**src/rtl/servo_pwm_multi_if.sv**
```systemverilog
// Command/status bundle between control logic and the multi-channel servo pulse generator.
// i_* signals are driven by the master (control side), o_* by the slave (pulse generator).
interface servo_pwm_multi_if #(
   parameter int unsigned CHANNELS = 4,
   parameter int unsigned DUTY_W   = 8,
   parameter int unsigned SEL_W    = (CHANNELS > 1) ? $clog2(CHANNELS) : 1
);
   logic                i_en;
   logic                i_duty_we;
   logic [SEL_W-1:0]    i_duty_sel;
   logic [DUTY_W-1:0]   i_duty_wdata;
   logic [CHANNELS-1:0] i_ch_en;
   logic [CHANNELS-1:0] o_pwm_out;
   logic                o_frame_start;
   logic [CHANNELS-1:0] o_upd_pending;

   modport master (
      output i_en, i_duty_we, i_duty_sel, i_duty_wdata, i_ch_en,
      input  o_pwm_out, o_frame_start, o_upd_pending
   );

   modport slave (
      input  i_en, i_duty_we, i_duty_sel, i_duty_wdata, i_ch_en,
      output o_pwm_out, o_frame_start, o_upd_pending
   );
endinterface

```
**src/rtl/servo_pwm_multi.sv**
```systemverilog
// Multi-channel servo pulse generator: one shared frame counter, double-buffered duty commands
// applied at frame boundaries, one MIN..MAX pulse per channel per frame.
module servo_pwm_multi #(
   parameter int unsigned CLK_HZ     = 25000000,
   parameter int unsigned FRAME_HZ   = 50,
   parameter int unsigned CHANNELS   = 4,
   parameter int unsigned DUTY_W     = 8,
   parameter int unsigned MIN_US     = 1000,
   parameter int unsigned MAX_US     = 2000,
   parameter int unsigned DUTY_RESET = 128
) (
   input  logic               clk,
   input  logic               rst_n,
   servo_pwm_multi_if.slave   bus
);

   localparam int unsigned FRAME_CLKS = CLK_HZ / FRAME_HZ;
   localparam int unsigned CLK_PER_US = CLK_HZ / 1000000;
   localparam int unsigned MIN_CLKS   = CLK_PER_US * MIN_US;
   localparam int unsigned MAX_CLKS   = CLK_PER_US * MAX_US;
   localparam int unsigned SPAN_CLKS  = MAX_CLKS - MIN_CLKS;
   localparam int unsigned CNT_W      = $clog2(FRAME_CLKS);
   localparam int unsigned PROD_W     = DUTY_W + $clog2(SPAN_CLKS + 1);
   localparam int unsigned SEL_W      = (CHANNELS > 1) ? $clog2(CHANNELS) : 1;

   if (!((MAX_CLKS > MIN_CLKS) && (MAX_CLKS < FRAME_CLKS))) begin : g_bad_cfg
      $error("servo_pwm_multi: require MIN_CLKS < MAX_CLKS < FRAME_CLKS");
   end

   typedef enum logic [0:0] {StIdle, StRun} state_e;

   state_e              r_state, w_state_d;
   logic [CNT_W-1:0]    r_cnt, w_cnt_d;
   logic [DUTY_W-1:0]   r_staged [CHANNELS];
   logic [DUTY_W-1:0]   r_active [CHANNELS];
   logic [DUTY_W-1:0]   w_act_duty_d [CHANNELS];
   logic [CHANNELS-1:0] r_act_en, w_act_en_d;
   logic [CHANNELS-1:0] r_pending, w_pend_d;
   logic [CHANNELS-1:0] r_pwm, w_pwm_d;
   logic                r_frame_start, w_frame_start_d;
   logic [PROD_W-1:0]   w_prod [CHANNELS];
   logic [CNT_W-1:0]    w_width [CHANNELS];
   logic                w_latch;
   logic                w_wr_hit;

   // Outputs are registered, so they are computed from the counter value one edge ahead:
   // the edge that latches the new frame's settings also raises frame_start and the pulses.
   assign w_latch  = (r_state == StRun) && bus.i_en && (r_cnt == '0);
   assign w_wr_hit = bus.i_duty_we && (32'(bus.i_duty_sel) < CHANNELS);

   always_ff @(posedge clk or negedge rst_n) begin
      if (!rst_n) begin
         r_state <= StIdle;
      end else begin
         r_state <= w_state_d;
      end
   end

   always_comb begin
      w_state_d = r_state;
      unique case (r_state)
         StIdle:  if (bus.i_en)  w_state_d = StRun;
         StRun:   if (!bus.i_en) w_state_d = StIdle;
         default: w_state_d = StIdle;
      endcase
   end

   always_comb begin
      w_frame_start_d = w_latch;
      for (int i = 0; i < CHANNELS; i++) begin
         w_pwm_d[i] = (r_state == StRun) && (w_state_d == StRun) && w_act_en_d[i] &&
                      (r_cnt < w_width[i]);
      end
   end

   always_comb begin
      w_cnt_d = '0;
      if ((r_state == StRun) && (w_state_d == StRun)) begin
         w_cnt_d = (r_cnt == CNT_W'(FRAME_CLKS - 1)) ? '0 : r_cnt + CNT_W'(1);
      end
   end

   always_comb begin
      w_act_duty_d = r_active;
      w_act_en_d   = r_act_en;
      if (w_latch) begin
         w_act_duty_d = r_staged;
         w_act_en_d   = bus.i_ch_en;
      end
      for (int i = 0; i < CHANNELS; i++) begin
         w_prod[i]  = PROD_W'(w_act_duty_d[i]) * PROD_W'(SPAN_CLKS);
         w_width[i] = CNT_W'(MIN_CLKS) + CNT_W'(w_prod[i] >> DUTY_W);
      end
   end

   // A write on the latching edge keeps its pending flag: it targets the following frame.
   always_comb begin
      w_pend_d = w_latch ? '0 : r_pending;
      for (int i = 0; i < CHANNELS; i++) begin
         if (w_wr_hit && (bus.i_duty_sel == SEL_W'(i))) w_pend_d[i] = 1'b1;
      end
   end

   always_ff @(posedge clk or negedge rst_n) begin
      if (!rst_n) begin
         r_cnt         <= '0;
         r_act_en      <= '0;
         r_pending     <= '0;
         r_pwm         <= '0;
         r_frame_start <= 1'b0;
         for (int i = 0; i < CHANNELS; i++) begin
            r_staged[i] <= DUTY_W'(DUTY_RESET);
            r_active[i] <= DUTY_W'(DUTY_RESET);
         end
      end else begin
         r_cnt         <= w_cnt_d;
         r_act_en      <= w_act_en_d;
         r_pending     <= w_pend_d;
         r_pwm         <= w_pwm_d;
         r_frame_start <= w_frame_start_d;
         r_active      <= w_act_duty_d;
         for (int i = 0; i < CHANNELS; i++) begin
            if (w_wr_hit && (bus.i_duty_sel == SEL_W'(i))) r_staged[i] <= bus.i_duty_wdata;
         end
      end
   end

   assign bus.o_pwm_out     = r_pwm;
   assign bus.o_frame_start = r_frame_start;
   assign bus.o_upd_pending = r_pending;

endmodule

```
**src/flat_wrapper.sv**
```systemverilog
// flat-port wrapper written by rule: the top's interface ports become plain ports
module servo_pwm_multi_flat 
#(
   parameter int unsigned CLK_HZ     = 25000000,
   parameter int unsigned FRAME_HZ   = 50,
   parameter int unsigned CHANNELS   = 4,
   parameter int unsigned DUTY_W     = 8,
   parameter int unsigned MIN_US     = 1000,
   parameter int unsigned MAX_US     = 2000,
   parameter int unsigned DUTY_RESET = 128
)
  (clk, rst_n, bus_i_en, bus_i_duty_we, bus_i_duty_sel, bus_i_duty_wdata, bus_i_ch_en, bus_o_pwm_out, bus_o_frame_start, bus_o_upd_pending);
  servo_pwm_multi_if #(.CHANNELS(CHANNELS), .DUTY_W(DUTY_W)) bus_i ();
  input  logic clk;
  input  logic rst_n;
  input wire logic [$bits(bus_i.i_en)-1:0] bus_i_en;
  input wire logic [$bits(bus_i.i_duty_we)-1:0] bus_i_duty_we;
  input wire logic [$bits(bus_i.i_duty_sel)-1:0] bus_i_duty_sel;
  input wire logic [$bits(bus_i.i_duty_wdata)-1:0] bus_i_duty_wdata;
  input wire logic [$bits(bus_i.i_ch_en)-1:0] bus_i_ch_en;
  output wire logic [$bits(bus_i.o_pwm_out)-1:0] bus_o_pwm_out;
  output wire logic [$bits(bus_i.o_frame_start)-1:0] bus_o_frame_start;
  output wire logic [$bits(bus_i.o_upd_pending)-1:0] bus_o_upd_pending;
  assign bus_i.i_en = bus_i_en;
  assign bus_i.i_duty_we = bus_i_duty_we;
  assign bus_i.i_duty_sel = bus_i_duty_sel;
  assign bus_i.i_duty_wdata = bus_i_duty_wdata;
  assign bus_i.i_ch_en = bus_i_ch_en;
  assign bus_o_pwm_out = bus_i.o_pwm_out;
  assign bus_o_frame_start = bus_i.o_frame_start;
  assign bus_o_upd_pending = bus_i.o_upd_pending;
  servo_pwm_multi #(.CLK_HZ(CLK_HZ), .FRAME_HZ(FRAME_HZ), .CHANNELS(CHANNELS), .DUTY_W(DUTY_W), .MIN_US(MIN_US), .MAX_US(MAX_US), .DUTY_RESET(DUTY_RESET)) u_core (.clk(clk), .rst_n(rst_n), .bus(bus_i));
endmodule
```
**config.mk**
```make
export PLATFORM = asap7
export DESIGN_NAME = servo_pwm_multi_flat
export DESIGN_NICKNAME = d
export VERILOG_FILES = /design/src/rtl/servo_pwm_multi_if.sv /design/src/rtl/servo_pwm_multi.sv /design/src/flat_wrapper.sv
export SDC_FILE = /design/constraint.sdc
export NUM_CORES = 1
export LEC_CHECK = 0
export BUFFER_PORTS_ARGS = -buffer_cell BUFx2_ASAP7_75t_R
export CAP_MARGIN = 20
export CORE_ASPECT_RATIO = 0.5
export CORE_MARGIN = 0.75
export CORE_UTILIZATION = 40
export CORNER = BC
export DETAILED_ROUTE_END_ITERATION = 7
export GPL_TIMING_DRIVEN = 0
export PLACE_DENSITY = 0.62
export SLEW_MARGIN = 0
export SYNTH_ARGS = -nofsm -noshare
export SYNTH_HDL_FRONTEND = slang
export SYNTH_SLANG_ARGS = --single-unit
```
**constraint.sdc**
```tcl
# times in ps, capacitances in fF
create_clock -name clk -period 805 [get_ports clk]
set_input_delay 0 -clock clk [delete_from_list [all_inputs] [get_ports clk]]
set_output_delay 0 -clock clk [all_outputs]
set_load 1 [all_outputs]
```
# After elaboration in Yosys (flattened, before gate mapping)
# Cells that the tools add are included.
[totals]
register_bits = 97
in_bits = 18
[classes]
add_sub_neg = 5
multipliers = 4
n_lt_le_gt_ge = 4
n_eq_ne = 4
muxes = 10
reduce_logical = 21
[ops]
columns = ["cell", "count"]
rows = [
  ["multiplier 8 x 12 -> 20 bit, second input constant", 4],
  ["less-than comparator 19 x 16 -> 1 bit", 4],
  ["adder 15 x 15 -> 16 bit, first input constant", 4],
  ["two-way mux 19 bit", 2],
  ["two-way mux 32 bit", 1],
  ["adder 19 x 1 -> 19 bit, second input constant", 1],
  ["== test 19 bit, second input constant", 1],
  ["logical NOT 19 bit", 1],
  ["logical AND 1 bit", 15],
  ["two-way mux 4 bit", 2],
  ["nonzero test 2 bit", 4],
  ["two-way mux 1 bit", 5],
  ["== test 2 bit, second input constant", 2],
  ["== test 2 x 1 -> 1 bit, second input constant", 1],
  ["logical NOT 2 bit", 1],
]

# Longest topological paths before layout
# Gate-level depths: netlist of run 1.
[logic_depth]
depth_word = 7
mapped_depth = 31
mapped_depth_nobuf = 26

# Worst setup path before layout of run 1
# Ideal clock, no wire load.
[synth_timing]
kind = "flip-flop to flip-flop"
startpoint = "register u_core.r_cnt[10]"
endpoint = "register u_core.r_pwm[0], in the netlist u_core.bus.o_pwm_out[0]"
setup_ps = 15.0
t_arrival_ps = 745.7
t_required_ps = 790.0
slack_ps = 44.3
stages_incl_launch_ff = 29
path_buffers = 6
period_less_slack_ps = 760.7
cell_sequence = "DFFASRHQNx1 AND4x1 AND2x4 BUFx6f BUFx3 BUFx3 BUFx2 AOI21x1 AO21x1 BUFx2 INVx1 FAx1 NOR2x1 FAx1 FAx1 MAJx2 AO21x1 XNOR2x2 AND2x2 OR2x2 AO222x2 NAND3x2 OR4x1 BUFx6f AND3x1 XNOR2x2 AND2x2 AO221x1 AOI21x1"
[synth_rtl]
columns = ["item", "line", "text"]
rows = [
  ["start, declared", "servo_pwm_multi.sv:33", "logic [CNT_W-1:0] r_cnt, w_cnt_d;"],
  ["start signal, assigned", "servo_pwm_multi.sv:116", "r_cnt <= w_cnt_d;"],
  ["end signal, assigned", "servo_pwm_multi.sv:119", "r_pwm <= w_pwm_d;"],
  ["end, declared", "servo_pwm_multi.sv:39", "logic [CHANNELS-1:0] r_pwm, w_pwm_d;"],
]

==> key figures, run 1 <==
Status
  – Outcome: complete, no violations

Logic synthesis
  – Post-Synthesis Cells: 2096
  – Avg Cell Area, Syn: around 0.12 µm²
  – YS warnings: 1
  – Main synth FF type: DFFASRHQNx1
  – Fraction of registers with async set/reset: 1.00
  – Number of distinct library cells after synthesis: 59
  – Yosys reg bits: between 90 and 100
  – Synthesized area: ~250 µm²
  – Register area share after synthesis: 0.144

Die
  – Initial core utilization: 0.407
  – Die X: around 37 µm
  – Core area: between 600 and 700 µm²
  – Row count: 65
  – Die H: 19.4 µm
  – DIE AREA: 720 µm²
  – Io pins: 27

Critical path
  – CP max FO: 10
  – Worst Setup End Kind: flop
  – Startpoint type of the worst setup path: flop
  – Worst Path Required: approximately 840 ps
  – CP delay by family, top: simple AND/OR/NAND/NOR gates
  – Max incr delay on CP: 58 ps
  – WP data arrival: roughly 820 ps
  – CP bufs+invs: 8
  – Crit Path Category: flop to flop
  – Crit path max-delay cell type: DFFASRHQNx1

Detailed routing
  – WL M3: around 3.2 mm
  – Via count: 21391
  – WL M4: 886 µm
  – ANT nets after route: 0
  – Initial drt markers: approximately 560
  – WL M2: roughly 2.8 mm
  – Avg WL per Cell: between 2 and 3 µm
  – Pre-antenna DRT Iters: 4
  – Drc violations: 0
  – Routed vias/inst: between 8 and 9
  – Drt total wl: just under 7 mm

Clock network
  – Worst-path clk slew: 17 ps
  – Cts bufs inserted: 9
  – CTS H-tree lvls: 3
  – CTS Root Cell: BUFx8
  – CTS max path bufs: 2
  – Sink Count: 97
  – Worst-skew pair later-pin latency: approximately 47 ps
  – CTS tree: built

Finish
  – Layout cell share with drive strength beyond 1: 0.407
  – Commonest cells after routing, fill and taps aside: 189 x AO21x1, 158 x XNOR2x2, 151 x BUFx2
  – Most common cell after layout, fill and taps aside: AO21x1
  – Antenna diodes: 0
  – Post-route design area: between 200 and 300 µm²
  – Nets: 2377
  – Filler cell count: approximately 3200
  – Area Overhead vs Synth: 8.70%

Global route
  – Gr ovfl total: 0
  – First-pass GRT wire length: 10.4 mm
  – Number of global-route vias before repair: approximately 18000
  – Total global-route track usage: 0.116
  – Largest net degree at the start of global routing: 40

Timing
  – Count of final hold-check violations: 0
  – Fin crit share: 0.973
  – Setup WS post-layout: 21.3 ps
  – Minimum clock period: about 800 ps
  – Hold Slack: 4.81 ps
  – F_max: 1.28 GHz
  – Worst Tran Pin Value: between 100 and 150 ps
  – Slew HR: 0.559
  – Clock skew: ~3.9 ps
  – Final setup viols: 0
  – Max Slew Vio Count: 0
  – RSZ-0062 raised after global routing: false

Place
  – Detailed placement HPWL: approximately 5.5 mm
  – Cell Area, Placed: 266 µm²
  – DP Worst Slack: -37.9 ps
  – Gpl congestion: 0.622
  – Port bufs: 26

Hold path
  – Hold Path Class: input port to flop

Flow run
  – Max cap viols: 0
area by class of cell:
class                           count  area (µm²)  area share
Tap cell                          163        4.75      0.0172
Inverter                          170        8.09      0.0292
Sequential cell                    97        36.8       0.133
Clock buffer                       10        1.75     0.00631
Multi-Input combinational cell   1699         199       0.716
Clock inverter                      6        1.74     0.00626
Buffer                            128        11.5      0.0416
Timing Repair Buffer              119        9.70      0.0350
Tie cell                           97        4.24      0.0153
cells in the mapped netlist (38+ instances only):
master         n  area share
XNOR2x2      158       0.099
OR2x2         56       0.019
OA211x2       51       0.023
FAx1          38       0.030
AND2x2       123       0.042
NAND2x1      143       0.049
AND4x1        54       0.022
DFFASRHQNx1   97        0.14
OR4x1         43       0.017
OAI21x1       46       0.021
XOR2x2        55       0.035
AOI21x1       62       0.028
BUFx2         68       0.019
AO21x1       189       0.065
OR3x1         88       0.030
INVx1        148       0.025
OA21x2        87       0.035
AND3x1       102       0.035
NOR2x1        83       0.028
MAJx2         40       0.021
per-layer routing:
metal,up-vias,part of all wire,GRT usage
M3,1390,0.46,0.216
M5,2,0.0088,0.0115
M6,0,0.00014,0
M7,-,0,0
M1,7760,-,-
M2,12177,0.41,0.296
M4,62,0.13,0.0385
final timing paths:
| check | start | to | slack (ps) | depth (start not counted) |
|---|---|---|---|---|
| hold / removal | bus_i_ch_en[0] | u_core.r_act_en[0]$_DFF_PN0_ | 5 | 5 |
| setup / recovery | u_core.r_cnt[4]$_DFF_PN0_ | u_core.bus.o_pwm_out[3]$_DFF_PN0_ | 21 | 30 |
| setup reg to reg | u_core.r_cnt[4]$_DFF_PN0_ | u_core.bus.o_pwm_out[3]$_DFF_PN0_ | 21 | 30 |
| hold reg to reg | u_core.bus.o_upd_pending[2]$_DFFE_PN0P_ | u_core.bus.o_upd_pending[2]$_DFFE_PN0P_ | 49 | 2 |
| min in group asynchronous | rst_n | u_core.bus.o_upd_pending[1]$_DFFE_PN0P_ | 5 | 5 |
| max in group asynchronous | rst_n | u_core.r_active[7]$_DFF_PN1_ | 742 | 5 |
logic make-up (layout without fill, tap and decap cells):
family | after synthesis | in the layout | share of synthesized area
adders and majority gates | 78 | 78 | 0.0510
xor gates and xnor gates | 222 | 222 | 0.140
AOI/OAI and AO/OA | 623 | 623 | 0.298
other | 1 | 97 | 0.000172
DFF | 97 | 97 | 0.144
and+or+nand+nor | 776 | 776 | 0.290
buffers and inverters | 299 | 433 | 0.0768
registers in the layout, indices dropped and copies added, names as in the netlist:
| name | count |
|---|---|
| u_core.r_staged | 32 |
| u_core.r_act_en | 4 |
| u_core.r_active | 32 |
| u_core.bus.o_upd_pending | 4 |
| u_core.bus.o_pwm_out | 4 |
| u_core.r_state | 1 |
| u_core.r_cnt | 19 |
| u_core.bus.o_frame_start | 1 |
stage by stage:
step                 util  setup TNS [ps]  cells
global route        0.442               0   2489
CTS                 0.439               0   2468
finish              0.442               0   2489
floorplan               -               0   2192
global placement    0.424           -82.1   2381
detailed placement  0.425           -88.3   2383
worst reg2reg max path: cells and delay by family (launching register included):
family / cells / stage delay (ps)
simple gates: 12 / 325
flops: 1 / 58
compound gates: 6 / 134
fa+ha+maj: 1 / 41
xor+xnor: 3 / 59
buf+inv: 8 / 159
what timing repair did:
action / 4_1_cts / 5_1_grt
setup buffers: 10 / 22
gates resized for setup: 2 / 5
pin swaps: 9 / 17
hold endpoints to repair: 64 / 0
hold buffers: 59 / 0
endpoints found under the setup margin: 4 / 4
Power of run 1 is not shown: default switching activity piles up to over one toggle a cycle in this logic, so the estimate is an artifact.
==> inputs of run 2 (changes only) <==
--- a/config.mk
+++ b/config.mk
@@ -14,6 +14,7 @@
 export DETAILED_ROUTE_END_ITERATION = 7
 export GPL_TIMING_DRIVEN = 0
 export PLACE_DENSITY = 0.62
+export RECOVER_POWER = 25
 export SLEW_MARGIN = 0
 export SYNTH_ARGS = -nofsm -noshare
 export SYNTH_HDL_FRONTEND = slang
==> constraint.sdc (replaced) <==
# times in ps, capacitances in fF
create_clock -name clk -period 805 [get_ports clk]
set_input_delay 40.25 -clock clk [delete_from_list [all_inputs] [get_ports clk]]
set_output_delay 40.25 -clock clk [all_outputs]
set_load 1 [all_outputs]
==> key figures, run 2 (synthesis gave the netlist of run 1 again) <==
Place
  – Port bufs: 26 (unchanged)
  – Gpl congestion: 0.622 (unchanged)
  – Cell Area, Placed: 266 µm² (unchanged)
  – DP Worst Slack: -37.9 ps (unchanged)
  – Detailed placement HPWL: 5.55 mm (unchanged)

Clock network
  – CTS tree: built (unchanged)
  – CTS H-tree lvls: 3 (unchanged)
  – Cts bufs inserted: 9 (unchanged)
  – Worst-skew pair later-pin latency: 48 ps (was 47 ps)
  – Worst-path clk slew: 17 ps (about the same)
  – CTS Root Cell: BUFx8 (unchanged)
  – Sink Count: 97 (unchanged)
  – CTS max path bufs: 2 (unchanged)

Finish
  – Antenna diodes: 0 (unchanged)
  – Most common cell after layout, fill and taps aside: AO21x1 (unchanged)
  – Biggest regs: u_core.r_active: 32 flops, u_core.r_staged: 32 flops, u_core.r_cnt: 19 flops (unchanged)
  – Post-route design area: 272 µm² (was 277 µm²)
  – Post-layout util: 0.435 (was 0.442)
  – Filler cell count: 3213 (was 3212)
  – Commonest cells after routing, fill and taps aside: 189 x AO21x1, 158 x XNOR2x2, 144 x INVx1 (was 189 x AO21x1, 158 x XNOR2x2, 151 x BUFx2)
  – Layout cell share with drive strength beyond 1: 0.392 (was 0.407)
  – Area Overhead vs Synth: 6.85% (was 8.70%)
  – Nets: 2319 (was 2377)

Critical path
  – Worst Path Required: 845 ps (about the same)
  – Crit path max-delay cell type: DFFASRHQNx1 (unchanged)
  – WP data arrival: 821 ps (was 823 ps)
  – Startpoint type of the worst setup path: flop (unchanged)
  – CP max FO: 10 (unchanged)
  – Worst Setup End Kind: flop (unchanged)
  – Crit Path Category: flop to flop (unchanged)
  – Max incr delay on CP: 58 ps (about the same)

Detailed routing
  – Via count: 21017 (was 21391)
  – Drc violations: 0 (unchanged)
  – WL M3: 3.13 mm (was 3.17 mm)
  – Avg WL per Cell: 2.83 µm (was 2.79 µm)
  – Initial drt markers: 540 (was 561)
  – Pre-antenna DRT Iters: 4 (unchanged)
  – WL M2: 2.82 mm (was 2.83 mm)
  – Routed vias/inst: 8.65 (was 8.59)
  – Drt total wl: 6.88 mm (was 6.95 mm)
  – WL M4: 870 µm (was 886 µm)
  – ANT nets after route: 0 (unchanged)

Timing
  – Slew HR: 0.507 (was 0.559)
  – Minimum clock period: 781 ps (was 784 ps)
  – Clock skew: 3.78 ps (was 3.88 ps)
  – Final setup viols: 0 (unchanged)
  – Worst Tran Pin Value: 158 ps (was 141 ps)
  – Max Slew Vio Count: 0 (unchanged)
  – Fin crit share: 0.970 (was 0.973)
  – Count of final hold-check violations: 0 (unchanged)
  – Hold Slack: 1.12 ps (was 4.81 ps)
  – RSZ-0062 raised after global routing: false (unchanged)
  – F_max: 1.28 GHz (about the same)
  – Setup WS post-layout: 23.8 ps (was 21.3 ps)

Die
  – Initial core utilization: 0.407 (unchanged)
  – Die X: 37.2 µm (unchanged)
  – Io pins: 27 (unchanged)
  – Die H: 19.4 µm (unchanged)
  – DIE AREA: 720 µm² (unchanged)
  – Core area: 626 µm² (unchanged)
  – Row count: 65 (unchanged)

Hold path
  – Hold Path Class: input port to async pin (was input port to flop)

Global route
  – Largest net degree at the start of global routing: 40 (unchanged)
  – Gr ovfl total: 0 (unchanged)
  – Number of global-route vias before repair: 17960 (was 18228)
  – First-pass GRT wire length: 10.3 mm (was 10.4 mm)
  – Total global-route track usage: 0.114 (was 0.116)

Status
  – Outcome: complete, no violations (unchanged)

Flow run
  – Max cap viols: 0 (unchanged)
run 2: changes by cell type in the layout (fill, tap and decap cells not counted):
cell / before / now
BUFx16f: 2 / 0
BUFx2: 151 / 95
run 2: worst paths after layout:
kind	from	endpoint	slack (ps)	cells past startpoint
worst max-delay path	u_core.r_cnt[4]$_DFF_PN0_	u_core.bus.o_pwm_out[3]$_DFF_PN0_	24	30
worst min-delay path	rst_n	u_core.bus.o_upd_pending[3]$_DFFE_PN0P_	1	1
worst max register to register	u_core.r_cnt[4]$_DFF_PN0_	u_core.bus.o_pwm_out[3]$_DFF_PN0_	24	30
worst min register to register	u_core.r_act_en[3]$_DFF_PN0_	u_core.r_act_en[3]$_DFF_PN0_	46	2
max in group asynchronous	rst_n	u_core.r_active[31]$_DFF_PN1_	665	2
min in group clk	bus_i_en	u_core.r_state$_DFF_PN0_	6	2
run 2: final cells by class:
| cell class | instances | area [µm²] | area share |
|---|---|---|---|
| Multi-Input combinational cell | 1699 | 199 | 0.729 |
| Sequential cell | 97 | 36.8 | 0.135 |
| Buffer | 128 | 11.5 | 0.0423 |
| Inverter | 170 | 8.09 | 0.0297 |
| Timing Repair Buffer | 61 | 4.97 | 0.0183 |
| Tap cell | 163 | 4.75 | 0.0175 |
| Tie cell | 97 | 4.24 | 0.0156 |
| Clock buffer | 10 | 1.75 | 0.00642 |
| Clock inverter | 6 | 1.74 | 0.00637 |
run 2: layer usage:
| layer | global-route usage | vias up | part of all wire |
|---|---|---|---|
| M4 | 0.0382 | 67 | 0.13 |
| M5 | 0.0112 | 0 | 0.0089 |
| M2 | 0.293 | 11919 | 0.41 |
| M7 | 0 | - | 0 |
| M1 | - | 7644 | - |
| M6 | 0 | 0 | 0 |
| M3 | 0.214 | 1387 | 0.45 |
run 2: what timing repair did:
action / in CTS / in global routing
setup endpoints to repair: 4 / 4
hold endpoints to repair: 1 / 0
resized for setup: 2 / 5
cloned: 0 / 0
pin swaps: 9 / 17
hold buffers: 1 / 0
setup buffers: 10 / 22
run 2: critical path, delay by kind of cell, from the launching register on:
kind / cells / cell delay (ps)
AO/OA/AOI/OAI: 6 / 132
XOR/XNOR: 3 / 59
adder cells (fa/ha/maj): 1 / 41
buffers and inverters: 8 / 153
flip-flops: 1 / 58
AND/OR/NAND/NOR: 12 / 317
run 2: metrics by stage:
| step | TNS [ps] | std cells |
|---|---|---|
| after floorplan | 0 | 2192 |
| after global placement | -82.1 | 2381 |
| after detailed placement | -88.3 | 2383 |
| after CTS | 0 | 2410 |
| after global routing | 0 | 2431 |
| final | 0 | 2431 |
Power of run 2 is left out for the same reason.
==> inputs of run 3 (changes only) <==
--- a/config.mk
+++ b/config.mk
@@ -15,6 +15,7 @@
 export GPL_TIMING_DRIVEN = 0
 export PLACE_DENSITY = 0.62
 export RECOVER_POWER = 25
+export SETUP_SLACK_MARGIN = 30.0
 export SLEW_MARGIN = 0
 export SYNTH_ARGS = -nofsm -noshare
 export SYNTH_HDL_FRONTEND = slang
==> key figures, run 3 (synthesis gave the netlist of run 1 again) <==
Detailed routing
  – ANT nets after route: 0 (unchanged)
  – Routed vias/inst: 8.66 (was 8.65)
  – Drc violations: 0 (unchanged)
  – Initial drt markers: 527 (was 540)
  – Drt total wl: 6.92 mm (was 6.88 mm)
  – WL M3: 3.17 mm (was 3.13 mm)
  – Pre-antenna DRT Iters: 4 (unchanged)
  – Avg WL per Cell: 2.83 µm (about the same)
  – WL M2: 2.82 mm (about the same)
  – WL M4: 858 µm (was 870 µm)
  – Via count: 21180 (was 21017)

Critical path
  – Worst Path Required: 845 ps (about the same)
  – CP delay by family, top: simple AND/OR/NAND/NOR gates (unchanged)
  – CP max FO: 10 (unchanged)
  – Startpoint type of the worst setup path: flop (unchanged)
  – Critical R2R Launch: u_core.r_cnt[4]$_DFF_PN0_ (unchanged)
  – CP Depth: 30 (unchanged)
  – Crit Path Category: flop to flop (unchanged)
  – Reg-to-reg slack, setup: 46 ps (was 24 ps)
  – Critical path endpoint: u_core.bus.o_pwm_out[3]$_DFF_PN0_ (unchanged)
  – Setup crit start: u_core.r_cnt[4]$_DFF_PN0_ (unchanged)
  – Max incr delay on CP: 55 ps (was 58 ps)
  – FF-to-FF path depth: 30 (unchanged)
  – Crit path max-delay cell type: DFFASRHQNx1 (unchanged)
  – Worst Setup End Kind: flop (unchanged)
  – CP bufs+invs: 8 (unchanged)
  – WP data arrival: 799 ps (was 821 ps)
  – R2R Path End: u_core.bus.o_pwm_out[3]$_DFF_PN0_ (unchanged)

Place
  – Gpl congestion: 0.622 (unchanged)
  – Cell Area, Placed: 266 µm² (unchanged)
  – Port bufs: 26 (unchanged)
  – Detailed placement HPWL: 5.55 mm (unchanged)

Clock network
  – Cts bufs inserted: 9 (unchanged)
  – CTS Root Cell: BUFx8 (unchanged)
  – CTS tree: built (unchanged)
  – CTS max path bufs: 2 (unchanged)
  – CTS H-tree lvls: 3 (unchanged)
  – Worst-path clk slew: 17 ps (about the same)
  – Worst-skew pair later-pin latency: 48 ps (about the same)
  – Sink Count: 97 (unchanged)

Finish
  – Post-route design area: 274 µm² (was 272 µm²)
  – Most common cell after layout, fill and taps aside: AO21x1 (unchanged)
  – Layout cell share with drive strength beyond 1: 0.399 (was 0.392)
  – Antenna diodes: 0 (unchanged)
  – Nets: 2334 (was 2319)
  – Biggest regs: u_core.r_active: 32 flops, u_core.r_staged: 32 flops, u_core.r_cnt: 19 flops (unchanged)
  – Commonest cells after routing, fill and taps aside: 188 x AO21x1, 158 x XNOR2x2, 143 x INVx1 (was 189 x AO21x1, 158 x XNOR2x2, 144 x INVx1)
  – Area Overhead vs Synth: 7.56% (was 6.85%)

Timing
  – RSZ-0062 raised after global routing: true (was false)
  – Slew HR: 0.505 (was 0.507)
  – Worst Tran Pin Value: 158 ps (about the same)
  – Max Slew Vio Count: 0 (unchanged)
  – Clock skew: 3.95 ps (was 3.78 ps)
  – Count of final hold-check violations: 0 (unchanged)
  – Final setup viols: 0 (unchanged)
  – Minimum clock period: 759 ps (was 781 ps)
  – Fin crit share: 0.943 (was 0.970)
  – F_max: 1.32 GHz (was 1.28 GHz)

Hold path
  – Hold Path Class: input port to async pin (unchanged)

Die
  – Core area: 626 µm² (unchanged)
  – Die H: 19.4 µm (unchanged)
  – Initial core utilization: 0.407 (unchanged)
  – DIE AREA: 720 µm² (unchanged)
  – Die X: 37.2 µm (unchanged)
  – Io pins: 27 (unchanged)
  – Row count: 65 (unchanged)

Global route
  – Number of global-route vias before repair: 18065 (was 17960)
  – First-pass GRT wire length: 10.3 mm (about the same)
  – Gr ovfl total: 0 (unchanged)
  – Largest net degree at the start of global routing: 40 (unchanged)
  – Total global-route track usage: 0.115 (was 0.114)

Status
  – Outcome: complete, no violations (unchanged)

Flow run
  – Max cap viols: 0 (unchanged)
run 3: worst min-delay path by stage:
stage | start | end | slack (ps) | cells past startpoint
3_5_place_dp | bus_i_en | u_core.r_state$_DFF_PN0_ | 44 | 1
6_report | rst_n | u_core.bus.o_upd_pending[3]$_DFFE_PN0P_ | 0.4 | 1
5_1_grt | rst_n | u_core.bus.o_upd_pending[3]$_DFFE_PN0P_ | -0.5 | 1
2_1_floorplan | rst_n | u_core.r_active[15]$_DFF_PN1_ | 14 | 0
3_3_place_gp | bus_i_en | u_core.r_state$_DFF_PN0_ | 45 | 1
4_1_cts | rst_n | u_core.bus.o_upd_pending[3]$_DFFE_PN0P_ | 0.09 | 1
run 3: layout make-up:
cell class | instances | area [µm²]
plain buffers | 129 | 11.9
clock buffers | 10 | 1.75
clock inverters | 6 | 1.74
fillers | 3225 | 352
inverters | 170 | 8.11
multi-input cells | 1699 | 199
flip-flops and latches | 97 | 36.8
well taps | 163 | 4.75
tie cells | 97 | 4.24
repair buffers | 75 | 6.20
run 3: repair_timing:
action | in CTS | in global routing
gates cloned | 0 | 0
pin swaps | 19 | 17
gates resized for setup | 7 | 18
hold endpoints to repair | 1 | 0
hold buffers | 1 | 0
setup endpoints to repair | 4 | 4
setup buffers | 28 | 18
run 3: metrics by stage:
step           TNS [ps]  instances  setup WS, ps  hold slack, ps   util
6_report              0       2446          46.1           0.418  0.438
5_1_grt               0       2446          28.5          -0.547  0.438
3_3_place_gp      -82.1       2381         -38.2            44.8  0.424
2_1_floorplan         0       2192          44.3            14.5      -
3_5_place_dp      -88.3       2383         -37.9            44.5  0.425
4_1_cts               0       2428          30.7          0.0868  0.435
run 3: worst reg2reg max path, delay by kind of cell, from the launching register on:
family                   cells  stage delay [ps]
buffers and inverters        8              144
adder cells (fa/ha/maj)      1               41
AND/OR/NAND/NOR             12              323
AO/OA/AOI/OAI                6              130
flip-flops                   1               55
XOR/XNOR                     3               59
run 3: layer usage:
layer	track usage	share of wire
M6	0	0.00072
M2	0.293	0.41
M3	0.216	0.46
M7	0	0
M5	0.0112	0.0091
M4	0.0379	0.12
Power of run 3 is left out for the same reason.
